[src/rtl/bit4_minus_pkg.sv]
// Shared types and constants for the bit-serial subtractor.
// Holds the FSM state encoding, default width and counter-width helper.
package bit4_minus_pkg;

  localparam int WIDTH_DEF = 4;

  typedef enum logic [1:0] {
    IDLE = 2'd0,
    RUN  = 2'd1,
    DONE = 2'd2
  } state_t;

  // ceil(log2(n)), never below 1 so a counter always has a bit
  function automatic int clog2(input int n);
    int r;
    r = 1;
    for (int i = 1; i < 32; i++)
      if ((1 << i) < n) r = i + 1;
    return r;
  endfunction

endpackage

[src/rtl/bit4_minus_serial_full_sub1.sv]
// Combinational 1-bit full subtractor.
// Ports: a - b - bin -> difference d, borrow out bout.
module full_sub1 (
  input  logic a,
  input  logic b,
  input  logic bin,
  output logic d,
  output logic bout
);

  assign d    = a ^ b ^ bin;
  assign bout = (~a & b) | (~(a ^ b) & bin);

endmodule

[src/rtl/bit4_minus_serial.sv]
// Bit-serial WIDTH-bit subtractor D = A - B, LSB first, one bit per clock.
// Ports: in_valid/in_ready + inA/inB in; out_valid/out_ready + outD/Bout/Vout out.
module bit4_minus_serial
  import bit4_minus_pkg::*;
#(
  parameter int WIDTH = WIDTH_DEF
) (
  input  logic             clk,
  input  logic             rst_n,
  input  logic             in_valid,
  output logic             in_ready,
  input  logic [WIDTH-1:0] inA,
  input  logic [WIDTH-1:0] inB,
  output logic             out_valid,
  input  logic             out_ready,
  output logic [WIDTH-1:0] outD,
  output logic             Bout,
  output logic             Vout
);

  localparam int CW = clog2(WIDTH);
  localparam logic [CW-1:0] LAST = CW'(WIDTH - 1);

  state_t state, state_n;

  logic [WIDTH-1:0] ra, rb;
  logic [CW-1:0]    cnt;
  logic             borrow, sa, sb;
  logic             d, br, last;

  full_sub1 u_fs (
    .a    (ra[0]),
    .b    (rb[0]),
    .bin  (borrow),
    .d    (d),
    .bout (br)
  );

  assign last      = (cnt == LAST);
  assign in_ready  = (state == IDLE);
  assign out_valid = (state == DONE);

  always_ff @(posedge clk or negedge rst_n) begin
    if (!rst_n) state <= IDLE;
    else        state <= state_n;
  end

  always_comb begin
    state_n = state;
    case (state)
      IDLE:    if (in_valid)  state_n = RUN;
      RUN:     if (last)      state_n = DONE;
      DONE:    if (out_ready) state_n = IDLE;
      default:                state_n = IDLE;
    endcase
  end

  always_ff @(posedge clk or negedge rst_n) begin
    if (!rst_n) begin
      ra     <= '0;
      rb     <= '0;
      outD   <= '0;
      cnt    <= '0;
      borrow <= 1'b0;
      sa     <= 1'b0;
      sb     <= 1'b0;
      Bout   <= 1'b0;
      Vout   <= 1'b0;
    end else begin
      case (state)
        IDLE: begin
          if (in_valid) begin
            ra     <= inA;
            rb     <= inB;
            sa     <= inA[WIDTH-1];
            sb     <= inB[WIDTH-1];
            borrow <= 1'b0;
            cnt    <= '0;
          end
        end
        RUN: begin
          ra     <= ra >> 1;
          rb     <= rb >> 1;
          outD   <= {d, outD[WIDTH-1:1]};
          borrow <= br;
          cnt    <= cnt + 1'b1;
          // final bit is the result sign, so overflow is decided here
          if (last) begin
            Bout <= br;
            Vout <= (sa ^ sb) & (d ^ sa);
          end
        end
        default: ;
      endcase
    end
  end

endmodule

[config.mk]
export PLATFORM = ihp-sg13g2
export DESIGN_NAME = bit4_minus_serial
export DESIGN_NICKNAME = d
export VERILOG_FILES = /design/src/rtl/bit4_minus_pkg.sv /design/src/rtl/bit4_minus_serial_full_sub1.sv /design/src/rtl/bit4_minus_serial.sv
export SDC_FILE = /design/constraint.sdc
export NUM_CORES = 1
export LEC_CHECK = 0
export BUFFER_PORTS_ARGS = -buffer_cell sg13g2_buf_2
export CAP_MARGIN = 20
export CORE_AREA = 25 25 144 147
export CTS_CLUSTER_SIZE = 8
export DETAILED_ROUTE_END_ITERATION = 16
export DIE_AREA = 0 0 169 172
export SLEW_MARGIN = 5
export SYNTH_ARGS = -nofsm -noshare
export SYNTH_HDL_FRONTEND = slang
export SYNTH_SLANG_ARGS = --single-unit
[constraint.sdc]
create_clock -name clk -period 3.3 [get_ports clk]
set_input_delay 0.825 -clock clk [delete_from_list [all_inputs] [get_ports clk]]
set_output_delay 0.825 -clock clk [all_outputs]
set_load 0.01 [all_outputs]
### Word-level counts from Yosys, hierarchy flattened

Index checks and enable logic that the tools add are counted.

| cells by class | value |
|---|---|
| mux-type cells | 12 |
| bitwise logic cells | 10 |
| eq/ne operators | 6 |
| reduce and logical (&&, ||, !) cells | 6 |
| add/sub/neg operators | 1 |

Operators by type and width:

| kind | count |
|---|---|
| one-hot mux 32 bit (2 select lines) | 1 |
| adder 32 x 1 -> 32 bit, second input constant | 1 |
| equality test 32 x 2 -> 1 bit, second input constant | 1 |
| 2-to-1 mux 32 bit | 1 |
| one-hot mux 4 bit (2 select lines) | 2 |
| 2-to-1 mux 4 bit | 2 |
| 2-to-1 mux 2 bit | 3 |
| one-hot mux 2 bit (3 select lines) | 1 |
| AND reduction 2 bit | 3 |
| inequality test 2 bit, second input constant | 2 |
| XOR 1 bit | 4 |
| bitwise AND 1 bit | 3 |
| AND reduction 3 bit | 1 |
| equality test 2 x 1 -> 1 bit, second input constant | 1 |
| equality test 2 bit, second input constant | 1 |
| zero test 2 bit | 1 |
| inequality test 2 x 1 -> 1 bit, second input constant | 1 |
| inverter 1 bit | 2 |
| one-hot mux 1 bit (2 select lines) | 1 |
| nonzero test 2 bit | 1 |
| 2-to-1 mux 1 bit | 1 |
| bitwise OR 1 bit | 1 |

| word-level totals | value |
|---|---|
| bits in registers | 51 |

### Longest topological paths before layout

Gate-level depths: netlist of run 1.

| depth | value |
|---|---|
| depth in word-level cells | 5 |
| gate-level depth with buffers | 8 |

### Hierarchy

From an unflattened synthesis of run 1, not the netlist that was laid out.

| second synthesis, totals | value |
|---|---|
| cell total of the unflattened synthesis | 298 |
| area, all modules | 4885.7 sq um |

By module, submodules not included:

| module | seq. area each (sq um) | cells an instance | times used | area each (sq um) |
|---|---|---|---|---|
| bit4_minus_serial | 2498.4 | 293 | 1 | 4833.1 |
| full_sub1 | 0.0 | 5 | 1 | 52.6 |

### Worst setup path before layout of run 1

No wires, ideal clock.

| path | value |
|---|---|
| kind | input -> register |
| start point | in in_valid |
| end point | reg cnt[29] |
| stages on the path | 6 |
| arrival | 1528 ps |
| library setup time | 117 ps |
| required time | 3183 ps |
| setup slack | 1655 ps |
| path through | nor2_1 > or2_1 > buf_1 > buf_1 > buf_1 > a21o_1 |

| on the way | value |
|---|---|
| cells in the longest elaborated chain, start to end | 2 |

RTL lines:

| element | line | text |
|---|---|---|
| from (decl) | bit4_minus_serial.sv:10 | `input logic in_valid,` |
| inequality test 2 bit (no source line) | n/a |  |
| AND reduction 2 bit (no source line) | n/a |  |
| to (signal assigned) | bit4_minus_serial.sv:86 | `cnt <= cnt + 1'b1;` |
| to (decl) | bit4_minus_serial.sv:27 | `logic [CW-1:0] cnt;` |

No other way between the ends.
A chain may end at the register's enable or synchronous reset.

### Final worst setup path of run 1

| path | value |
|---|---|
| start point | reg state[1] |
| end point | out out_valid |

| on the way | value |
|---|---|
| cells in the longest elaborated chain, start to end | 1 |

RTL lines:

| element | line | text |
|---|---|---|
| from (decl) | bit4_minus_serial.sv:24 | `state_t state, state_n;` |
| from (signal assigned) | bit4_minus_serial.sv:45 | `else state <= state_n;` |
| equality test 2 bit | bit4_minus_serial.sv:41 | `assign out_valid = (state == DONE);` |
| to (decl) | bit4_minus_serial.sv:14 | `output logic out_valid,` |

No other way between the ends.

==> results.py, run 1 <==
metrics = {
    "yosys": {
        "synthFlopType": "dfrbpq_1",
        "seq_area_frac_synth": 0.5131,
        "synth.area.top_cells": "dfrbpq_1 51%, o21ai_1 4.8%, mux2_1 3.7%, nand2_1 3.6%, nor2_1 3.3%",
        "synthesis.area_mm2": 0.004870,
        "yosys.area.top_type": "dfrbpq_1",
        "synth_nets": 301,
        "netlist_instances": 289,
        "avgSynthCellArea_um2": 16.85,
        "yosys_warnings": 1,
        "ys_ff_latch": 51,
        "synth_top_cells_by_count": "51 x dfrbpq_1, 26 x o21ai_1, 24 x nand2_1",
        "synth_top_area_frac": 0.5131,
        "ys_types": 32,
        "synth.most_common_cell": "dfrbpq_1",
    },
    "global_routing": {
        "grt_pass1_wl_um": 13680,
        "grt_max_degree": 9,
        "first_global_vias": 2196,
        "track_usage": 0.04094,
        "grt_overflow": 0,
        "antenna_found_initial": 0,
    },
    "drt": {
        "drt-metal2-wl_um": 4286,
        "antenna_left": 0,
        "via_per_inst": 6.544,
        "firstDrtPassIters": 4,
        "wl_um": 8376,
        "wire_per_inst_um": 25.31,
        "route.detailed.drc": 0,
        "routed-via-count": 2166,
        "wl_metal3_um": 3791,
        "drt-initial-drc-count": 120,
        "dr_wl_metal4_um": 298,
    },
    "power_and_ir_drop": {
        "p_leak_nw": 556.3,
        "peakVddDrop_v": 0.002360,
        "power.density_mw_per_mm2": 321.6,
    },
    "sta": {
        "timing.fmax_mhz": 595.2,
        "tns_ns": 0,
        "maxSlewHeadroom": 0.8274,
        "drv_fanout": 0,
        "setup_ws_ns": 1.620,
        "rsz0062_at_grt": "no",
        "hold_viol_final": 0,
        "final.period_utilization": 0.5092,
        "fin_crit_ns": 1.680,
        "fin_skew_ns": 0.006640,
        "slew_viol_final": 0,
        "setup_violations": 0,
        "hold_ws_ns": 0.2932,
        "tightestPinTransition_ns": 0.4328,
    },
    "floorplan": {
        "initial_utilization": 0.3505,
        "io_pins": 20,
        "coreArea_mm2": 0.01389,
        "die-area_mm2": 0.02907,
        "tap_cells": 0,
        "die_x_um": 169,
        "row_count": 31,
        "chipHeight_um": 172,
    },
    "layout": {
        "nets": 340,
        "antenna_cells": 0,
        "drive_gt1_frac": 0.09970,
        "area_delta_synth_final_pct": 7.601,
        "seq_area_mm2": 0.002498,
        "multiInputGateArea_mm2": 0.002175,
        "fillCellCount": 894,
    },
    "critical_path": {
        "rr_startpoint": "cnt[6]$_DFFE_PN0P_",
        "cp_max_fo": 6,
        "timing.rr.end": "cnt[19]$_DFFE_PN0P_",
        "reg2regPathDepth": 6,
        "end_kind": "output pin",
        "required_ns": 2.47,
        "cp.arrival_ns": 0.86,
        "worstSetupPathType": "reg -> out",
        "startpoint_type": "register",
        "critPathLaunch": "state[1]$_DFFE_PN0P_",
        "critical_path.endpoint": "out_valid",
        "rrSetupSlack_ns": 1.75,
    },
    "min_path": {
        "hold_path_startpoint": "rb[1]$_DFFE_PN0P_",
        "hp-class": "reg -> reg",
    },
    "run": {
        "drv_cap": 0,
    },
    "clock_tree": {
        "root_buffer": "buf_4",
        "cts_buffers": 9,
        "cts.clk_slew.worst_paths_ns": 0.05,
        "post-cts-setup-buffer-count": 0,
        "htree_levels": 3,
        "cts_tree": "done",
        "clk_latency_ns": 0.23,
        "cts_hold_buf": 0,
        "numClockSinks": 51,
        "cts_max_path_buffers": 2,
        "cts_resized": 0,
    },
    "placed_design": {
        "pre_cts_ws_ns": 1.421,
        "hpwl_um": 6285,
        "io_buffers": 19,
        "gp_congestion": 0.4745,
    },
    "status": {
        "status": "finished clean",
    },
}
## metal layers
layer | part of all wire | vias to the layer above | GRT usage
Metal3 | 0.45 | 37 | 0.06664
Metal2 | 0.51 | 980 | 0.1013
Metal1 | - | 1149 | -
Metal4 | 0.036 | 0 | 0
Metal5 | 0 | - | 0
## through the flow
step	area, um2	util	power, W	instances
5_1_grt	5240	0.3772	0.001780	331
2_1_floorplan	4870	-	0.001351	289
3_5_place_dp	5082	0.3658	0.001461	317
3_3_place_gp	5082	0.3658	0.001453	317
4_1_cts	5240	0.3772	0.001700	331
6_report	5240	0.3772	0.001685	331
## placed cells by master, fill, tap and decap left out, types with 2 or more instances in the layout
master,count
mux2_1,10
or4_1,3
buf_4,9
nand2b_1,6
nand4_1,10
nor3_1,10
nand2_1,24
and4_1,2
buf_2,19
buf_1,25
a22oi_1,11
nand3_1,15
and2_1,6
nor2_1,22
o21ai_1,26
nand3b_1,2
a21o_1,9
xnor2_1,7
dfrbpq_1,51
inv_1,15
nor2b_1,9
or2_1,2
xor2_1,7
nor4_1,13
nor4_2,2
a21oi_1,11
## state kept, by name, summed over array words and instances, names as in the netlist, 2 cells and up
register,count
state,2
cnt,32
rb,4
outD,4
ra,4
## cells by family (layout without fill, tap and decap cells)
group / Yosys count / in the layout / share of synthesized area
and+or+nand+nor: 131 / 131 / 0.2508
DFF: 51 / 51 / 0.5131
buffers and inverters: 26 / 68 / 0.04024
xor gates and xnor gates: 14 / 14 / 0.04173
muxes: 10 / 10 / 0.03726
AOI/OAI and AO/OA: 57 / 57 / 0.1169
## power by group
part / total (W) / switching (W) / internal [W]
clock network: 0.000240 / 0.000134 / 0.000105
logic: 0.000282 / 0.000138 / 0.000144
registers: 0.00116 / 0.000108 / 0.00105
total: 0.00169 / 0.000381 / 0.00130
## worst max-delay path: stages (launching register included)
cell,delay (ns)
dfrbpq_1,0.21
buf_1,0.15
nor2b_1,0.15
buf_2,0.11
## final cells by class
cell class,instances,area share
Multi-Input combinational cell,212,0.4152
Sequential cell,51,0.4768
Timing Repair Buffer,44,0.06752
Inverter,10,0.01039
Clock inverter,5,0.005194
Clock buffer,9,0.02493
## worst min-delay path by stage
| stage | endpoint | slack (ns) | cells after the start |
|---|---|---|---|
| detailed placement | rb[1]$_DFFE_PN0P_ | 0.28 | 2 |
| global route | rb[1]$_DFFE_PN0P_ | 0.32 | 2 |
| global placement | rb[1]$_DFFE_PN0P_ | 0.28 | 2 |
| floorplan | ra[1]$_DFFE_PN0P_ | 0.26 | 2 |
| CTS | rb[1]$_DFFE_PN0P_ | 0.29 | 2 |
| finish | rb[1]$_DFFE_PN0P_ | 0.29 | 2 |
Power figures use the tool's default switching activity.
==> run 2, diff against run 1 <==
==> constraint.sdc (replaced) <==
create_clock -name clk -period 1.42 [get_ports clk]
set_input_delay 0.355 -clock clk [delete_from_list [all_inputs] [get_ports clk]]
set_output_delay 0.355 -clock clk [all_outputs]
set_load 0.01 [all_outputs]
==> results.py, run 2 (synthesis results as in run 1) <==
metrics = {
    "sta": {
        "hold_ws_ns": 0.2945,
        "maxSlewHeadroom": 0.8729,
        "drv_fanout": 0,
        "tightestPinTransition_ns": 0.3188,
        "rsz0062_at_grt": "yes",
        "final.period_utilization": 0.9855,
        "tns_ns": 0,
        "hold_viol_final": 0,
        "fin_crit_ns": 1.399,
        "fin_skew_ns": 0.004131,
        "slew_viol_final": 0,
        "setup_violations": 0,
        "timing.fmax_mhz": 714.6,
    },
    "critical_path": {
        "max_stage_delay_ns": 0.26,
        "cp_slowest_cell": "or4_1",
        "required_ns": 1.54,
        "cp.arrival_ns": 1.52,
        "worstSetupPathType": "reg -> reg",
        "crit_buf_inv": 0,
        "startpoint_type": "register",
        "cp_max_fo": 5,
        "end_kind": "register",
        "path_delay_family": "simple AND/OR/NAND/NOR gates",
        "cp_cell_sequence": "nand3_1 -> or4_1 -> nor4_2 -> and4_1 -> mux2_1",
    },
    "global_routing": {
        "grt_pass1_wl_um": 14000,
        "first_global_vias": 2317,
        "grt_overflow": 0,
        "antenna_found_initial": 0,
        "grt_max_degree": 9,
        "track_usage": 0.04217,
    },
    "drt": {
        "drt-initial-drc-count": 114,
        "via_per_inst": 6.503,
        "route.detailed.drc": 0,
        "routed-via-count": 2276,
        "firstDrtPassIters": 4,
        "wl_um": 8722,
        "antenna_left": 0,
        "wire_per_inst_um": 24.92,
    },
    "layout": {
        "drive_gt1_frac": 0.1257,
        "largest-register": "cnt",
        "nets": 359,
        "final_util": 0.3904,
        "layout_common_cells": "51 x dfrbpq_1, 35 x buf_1, 26 x o21ai_1, 26 x buf_2, 24 x nand2_1",
        "antenna_cells": 0,
        "largest_reg_flops": 32,
        "fillCellCount": 883,
        "final_common_cell": "dfrbpq_1",
        "area_delta_synth_final_pct": 11.36,
    },
    "clock_tree": {
        "clk_latency_ns": 0.23,
        "cts_max_path_buffers": 2,
        "cts_tree": "done",
        "cts.clk_slew.worst_paths_ns": 0.05,
        "numClockSinks": 51,
        "htree_levels": 3,
        "cts_buffers": 9,
        "root_buffer": "buf_4",
    },
    "placed_design": {
        "io_buffers": 19,
        "gp_congestion": 0.4718,
        "hpwl_um": 6734,
    },
    "power_and_ir_drop": {
        "power.density_mw_per_mm2": 732.3,
        "peakVddDrop_v": 0.005667,
        "p_leak_nw": 548.5,
    },
    "run": {
        "drv_cap": 0,
    },
    "floorplan": {
        "io_pins": 20,
        "chipHeight_um": 172,
        "initial_utilization": 0.3505,
        "die_x_um": 169,
        "coreArea_mm2": 0.01389,
        "row_count": 31,
        "die-area_mm2": 0.02907,
        "tap_cells": 0,
    },
    "status": {
        "status": "finished clean",
    },
    "min_path": {
        "hp-class": "reg -> reg",
    },
}
-- run 2: cell count changes in the layout (fill, tap and decap cells not counted) --
cell	delta
buf_4	+2
buf_1	+10
nor3_1	-1
buf_2	+7
nor3_2	+1
nor4_1	-1
nor4_2	+1
-- run 2: final timing paths --
check / from / end / slack (ns) / depth (start not counted)
setup / recovery: cnt[6]$_DFFE_PN0P_ / cnt[31]$_DFFE_PN0P_ / 0.02 / 5
hold / removal: ra[1]$_DFFE_PN0P_ / ra[1]$_DFFE_PN0P_ / 0.29 / 2
setup reg to reg: cnt[6]$_DFFE_PN0P_ / cnt[31]$_DFFE_PN0P_ / 0.02 / 5
hold reg to reg: ra[1]$_DFFE_PN0P_ / ra[1]$_DFFE_PN0P_ / 0.29 / 2
max in group asynchronous: rst_n / cnt[2]$_DFFE_PN0P_ / 0.68 / 3
min in group asynchronous: rst_n / cnt[14]$_DFFE_PN0P_ / 0.38 / 1
-- run 2: where the power goes --
| group | switching [W] | internal [W] | total (W) |
|---|---|---|---|
| clock | 0.000312 | 0.000244 | 0.000557 |
| sequential | 0.000216 | 0.00245 | 0.00267 |
| combinational | 0.000386 | 0.000361 | 0.000747 |
-- run 2: worst register-to-register path, stage delays in order (launching register included) --
cell,delay (ns)
dfrbpq_1,0.24
nand3_1,0.14
or4_1,0.26
nor4_2,0.22
and4_1,0.24
mux2_1,0.18
-- run 2: metrics by stage --
stage	std cells	setup slack (ns)	instance area (um2)	total power (W)
3_5_place_dp	336	0.02643	5244	0.003441
4_1_cts	350	0.01063	5401	0.004000
6_report	350	0.02064	5423	0.003971
5_1_grt	350	-0.03666	5423	0.004183
3_3_place_gp	336	0.05886	5244	0.003410
2_1_floorplan	289	0.1446	4870	0.003140
-- run 2: layer usage --
layer / global-route usage / wire (um) / vias up
Metal5: 0 / 0 / -
Metal4: 0 / 279 / 0
Metal3: 0.06353 / 3794 / 46
Metal2: 0.1111 / 4648 / 1045
Metal1: - / - / 1185
-- run 2: repair_timing --
item / 4_1_cts / 5_1_grt
gates resized for setup: 0 / 4
setup buffers: 0 / 0
endpoints found under the hold margin: 0 / 0
setup endpoints to repair: 0 / 11
hold buffers: 0 / 0
-- run 2: area by class of cell --
| cell class | count | area, um2 | share of cell area |
|---|---|---|---|
| Sequential cell | 51 | 2498 | 0.4607 |
| Inverter | 10 | 54.43 | 0.01004 |
| Clock inverter | 5 | 27.22 | 0.005018 |
| Multi-Input combinational cell | 212 | 2194 | 0.4045 |
| Clock buffer | 9 | 130.6 | 0.02409 |
| Timing Repair Buffer | 63 | 518.9 | 0.09568 |
==> run 3, diff against run 2 <==
--- a/config.mk
+++ b/config.mk
@@ -11,6 +11,7 @@
 export CTS_CLUSTER_SIZE = 8
 export DETAILED_ROUTE_END_ITERATION = 16
 export DIE_AREA = 0 0 169 172
+export RECOVER_POWER = 50
 export SLEW_MARGIN = 5
 export SYNTH_ARGS = -nofsm -noshare
 export SYNTH_HDL_FRONTEND = slang
==> results.py, run 3 (synthesis results as in run 1) <==
metrics = {
    "status": {
        "status": "finished clean",
    },
    "power_and_ir_drop": {
        "p_switching_w": 0.0009107,
        "peakVddDrop_v": 0.005905,
        "comb_power_share": 0.186,
        "power_w": 0.003960,
        "swShare": 0.2300,
        "p_leak_nw": 549.3,
        "p_int_w": 0.003049,
        "seqPwrFrac": 0.674,
        "power.density_mw_per_mm2": 732.9,
        "clockPowerShare": 0.141,
    },
    "clock_tree": {
        "post-cts-setup-buffer-count": 0,
        "htree_levels": 3,
        "numClockSinks": 51,
        "cts_tree": "done",
        "clk_latency_ns": 0.23,
        "root_buffer": "buf_4",
        "cts_buffers": 9,
        "cts_max_path_buffers": 2,
        "cts.clk_slew.worst_paths_ns": 0.05,
    },
    "sta": {
        "setup_ws_ns": 0.02546,
        "setup_violations": 0,
        "rsz0062_at_grt": "yes",
        "timing.fmax_mhz": 717.1,
        "maxSlewHeadroom": 0.8729,
        "hold_viol_final": 0,
        "hold_ws_ns": 0.2945,
        "slew_viol_final": 0,
        "final.period_utilization": 0.9821,
        "drv_fanout": 0,
        "fin_crit_ns": 1.395,
        "tightestPinTransition_ns": 0.3186,
        "fin_skew_ns": 0.003737,
    },
    "layout": {
        "drive_gt1_frac": 0.1029,
        "nets": 359,
        "largest-register": "cnt",
        "area_delta_synth_final_pct": 10.95,
        "final_util": 0.3889,
        "fillCellCount": 884,
        "final_area_mm2": 0.005403,
        "final_common_cell": "dfrbpq_1",
        "antenna_cells": 0,
        "largest_reg_flops": 32,
        "layout_common_cells": "51 x dfrbpq_1, 43 x buf_1, 26 x o21ai_1",
    },
    "drt": {
        "via_per_inst": 6.506,
        "route.detailed.drc": 0,
        "wl_um": 8714,
        "routed-via-count": 2277,
        "drt-initial-drc-count": 110,
        "wire_per_inst_um": 24.90,
        "antenna_left": 0,
        "firstDrtPassIters": 4,
    },
    "floorplan": {
        "io_pins": 20,
        "initial_utilization": 0.3505,
        "row_count": 31,
        "die-area_mm2": 0.02907,
        "die_x_um": 169,
        "coreArea_mm2": 0.01389,
        "tap_cells": 0,
        "chipHeight_um": 172,
    },
    "placed_design": {
        "gp_congestion": 0.4718,
        "pre_cts_ws_ns": 0.02643,
        "io_buffers": 19,
        "hpwl_um": 6734,
        "postPlaceCellArea_mm2": 0.005244,
    },
    "critical_path": {
        "reg2regPathDepth": 5,
        "timing.rr.end": "cnt[31]$_DFFE_PN0P_",
        "critical_path.endpoint": "cnt[31]$_DFFE_PN0P_",
        "critPathLaunch": "cnt[6]$_DFFE_PN0P_",
        "end_kind": "register",
        "worstSetupPathType": "reg -> reg",
        "rr_startpoint": "cnt[6]$_DFFE_PN0P_",
        "required_ns": 1.54,
        "startpoint_type": "register",
        "cp.arrival_ns": 1.51,
        "rrSetupSlack_ns": 0.03,
        "cp_max_fo": 5,
    },
    "min_path": {
        "hold_path_depth": 2,
        "hp-class": "reg -> reg",
    },
    "global_routing": {
        "grt_pass1_wl_um": 14000,
        "antenna_found_initial": 0,
        "track_usage": 0.04217,
        "grt_max_degree": 9,
        "first_global_vias": 2317,
        "grt_overflow": 0,
    },
    "run": {
        "drv_cap": 0,
    },
}
==> run 3: changes by cell type in the layout (fill, tap and decap cells not counted) <==
| cell | delta |
|---|---|
| buf_1 | +8 |
| buf_2 | -7 |
| buf_4 | -1 |
==> run 3: power groups by stage <==
stage               Clock, W  Sequential (W)  Combinational (W)
floorplan                  0         0.00268           0.000464
global placement           0         0.00268           0.000725
detailed placement         0         0.00270           0.000746
CTS                 0.000579         0.00267           0.000750
global route        0.000631         0.00271           0.000834
finish              0.000558         0.00267           0.000735
==> run 3: repair_timing <==
item	in CTS	in global routing
hold buffers	0	0
endpoints found under the hold margin	0	0
endpoints found under the setup margin	0	11
gates resized for setup	0	4
==> run 3: per-stage QoR <==
| step | cells | setup TNS (ns) |
|---|---|---|
| after global placement | 336 | 0 |
| after floorplan | 289 | 0 |
| after global routing | 350 | -0.03666 |
| after CTS | 350 | 0 |
| final | 350 | 0 |
| after detailed placement | 336 | 0 |
==> run 3: layer usage <==
layer,wire [um],part of all wire,vias to the layer above,GRT usage
Metal3,3788,0.43,54,0.06353
Metal1,-,-,1187,-
Metal5,0,0,-,0
Metal4,344,0.039,0,0
Metal2,4581,0.53,1036,0.1111
==> run 3: worst max-delay path: stages (launching register included) <==
cell and delay [ns]:
dfrbpq_1 0.24, nand3_1 0.14, or4_1 0.26, nor4_2 0.22, and4_1 0.24, mux2_1 0.18
==> run 3: worst min-delay path by stage <==
| stage | startpoint | slack [ns] | end |
|---|---|---|---|
| 3_3_place_gp | ra[1]$_DFFE_PN0P_ | 0.27 | ra[1]$_DFFE_PN0P_ |
| 3_5_place_dp | ra[1]$_DFFE_PN0P_ | 0.28 | ra[1]$_DFFE_PN0P_ |
| 2_1_floorplan | ra[1]$_DFFE_PN0P_ | 0.26 | ra[1]$_DFFE_PN0P_ |
| 5_1_grt | out_ready | 0.29 | state[1]$_DFFE_PN0P_ |
| 6_report | ra[1]$_DFFE_PN0P_ | 0.29 | ra[1]$_DFFE_PN0P_ |
| 4_1_cts | ra[1]$_DFFE_PN0P_ | 0.29 | ra[1]$_DFFE_PN0P_ |
==> run 3: layout make-up <==
class | count | area [um2] | share of cell area
flip-flops and latches | 51 | 2498 | 0.4624
clock inverters | 5 | 27.22 | 0.005037
inverters | 10 | 54.43 | 0.01007
repair buffers | 63 | 499.0 | 0.09234
multi-input cells | 212 | 2194 | 0.4060
clock buffers | 9 | 130.6 | 0.02418
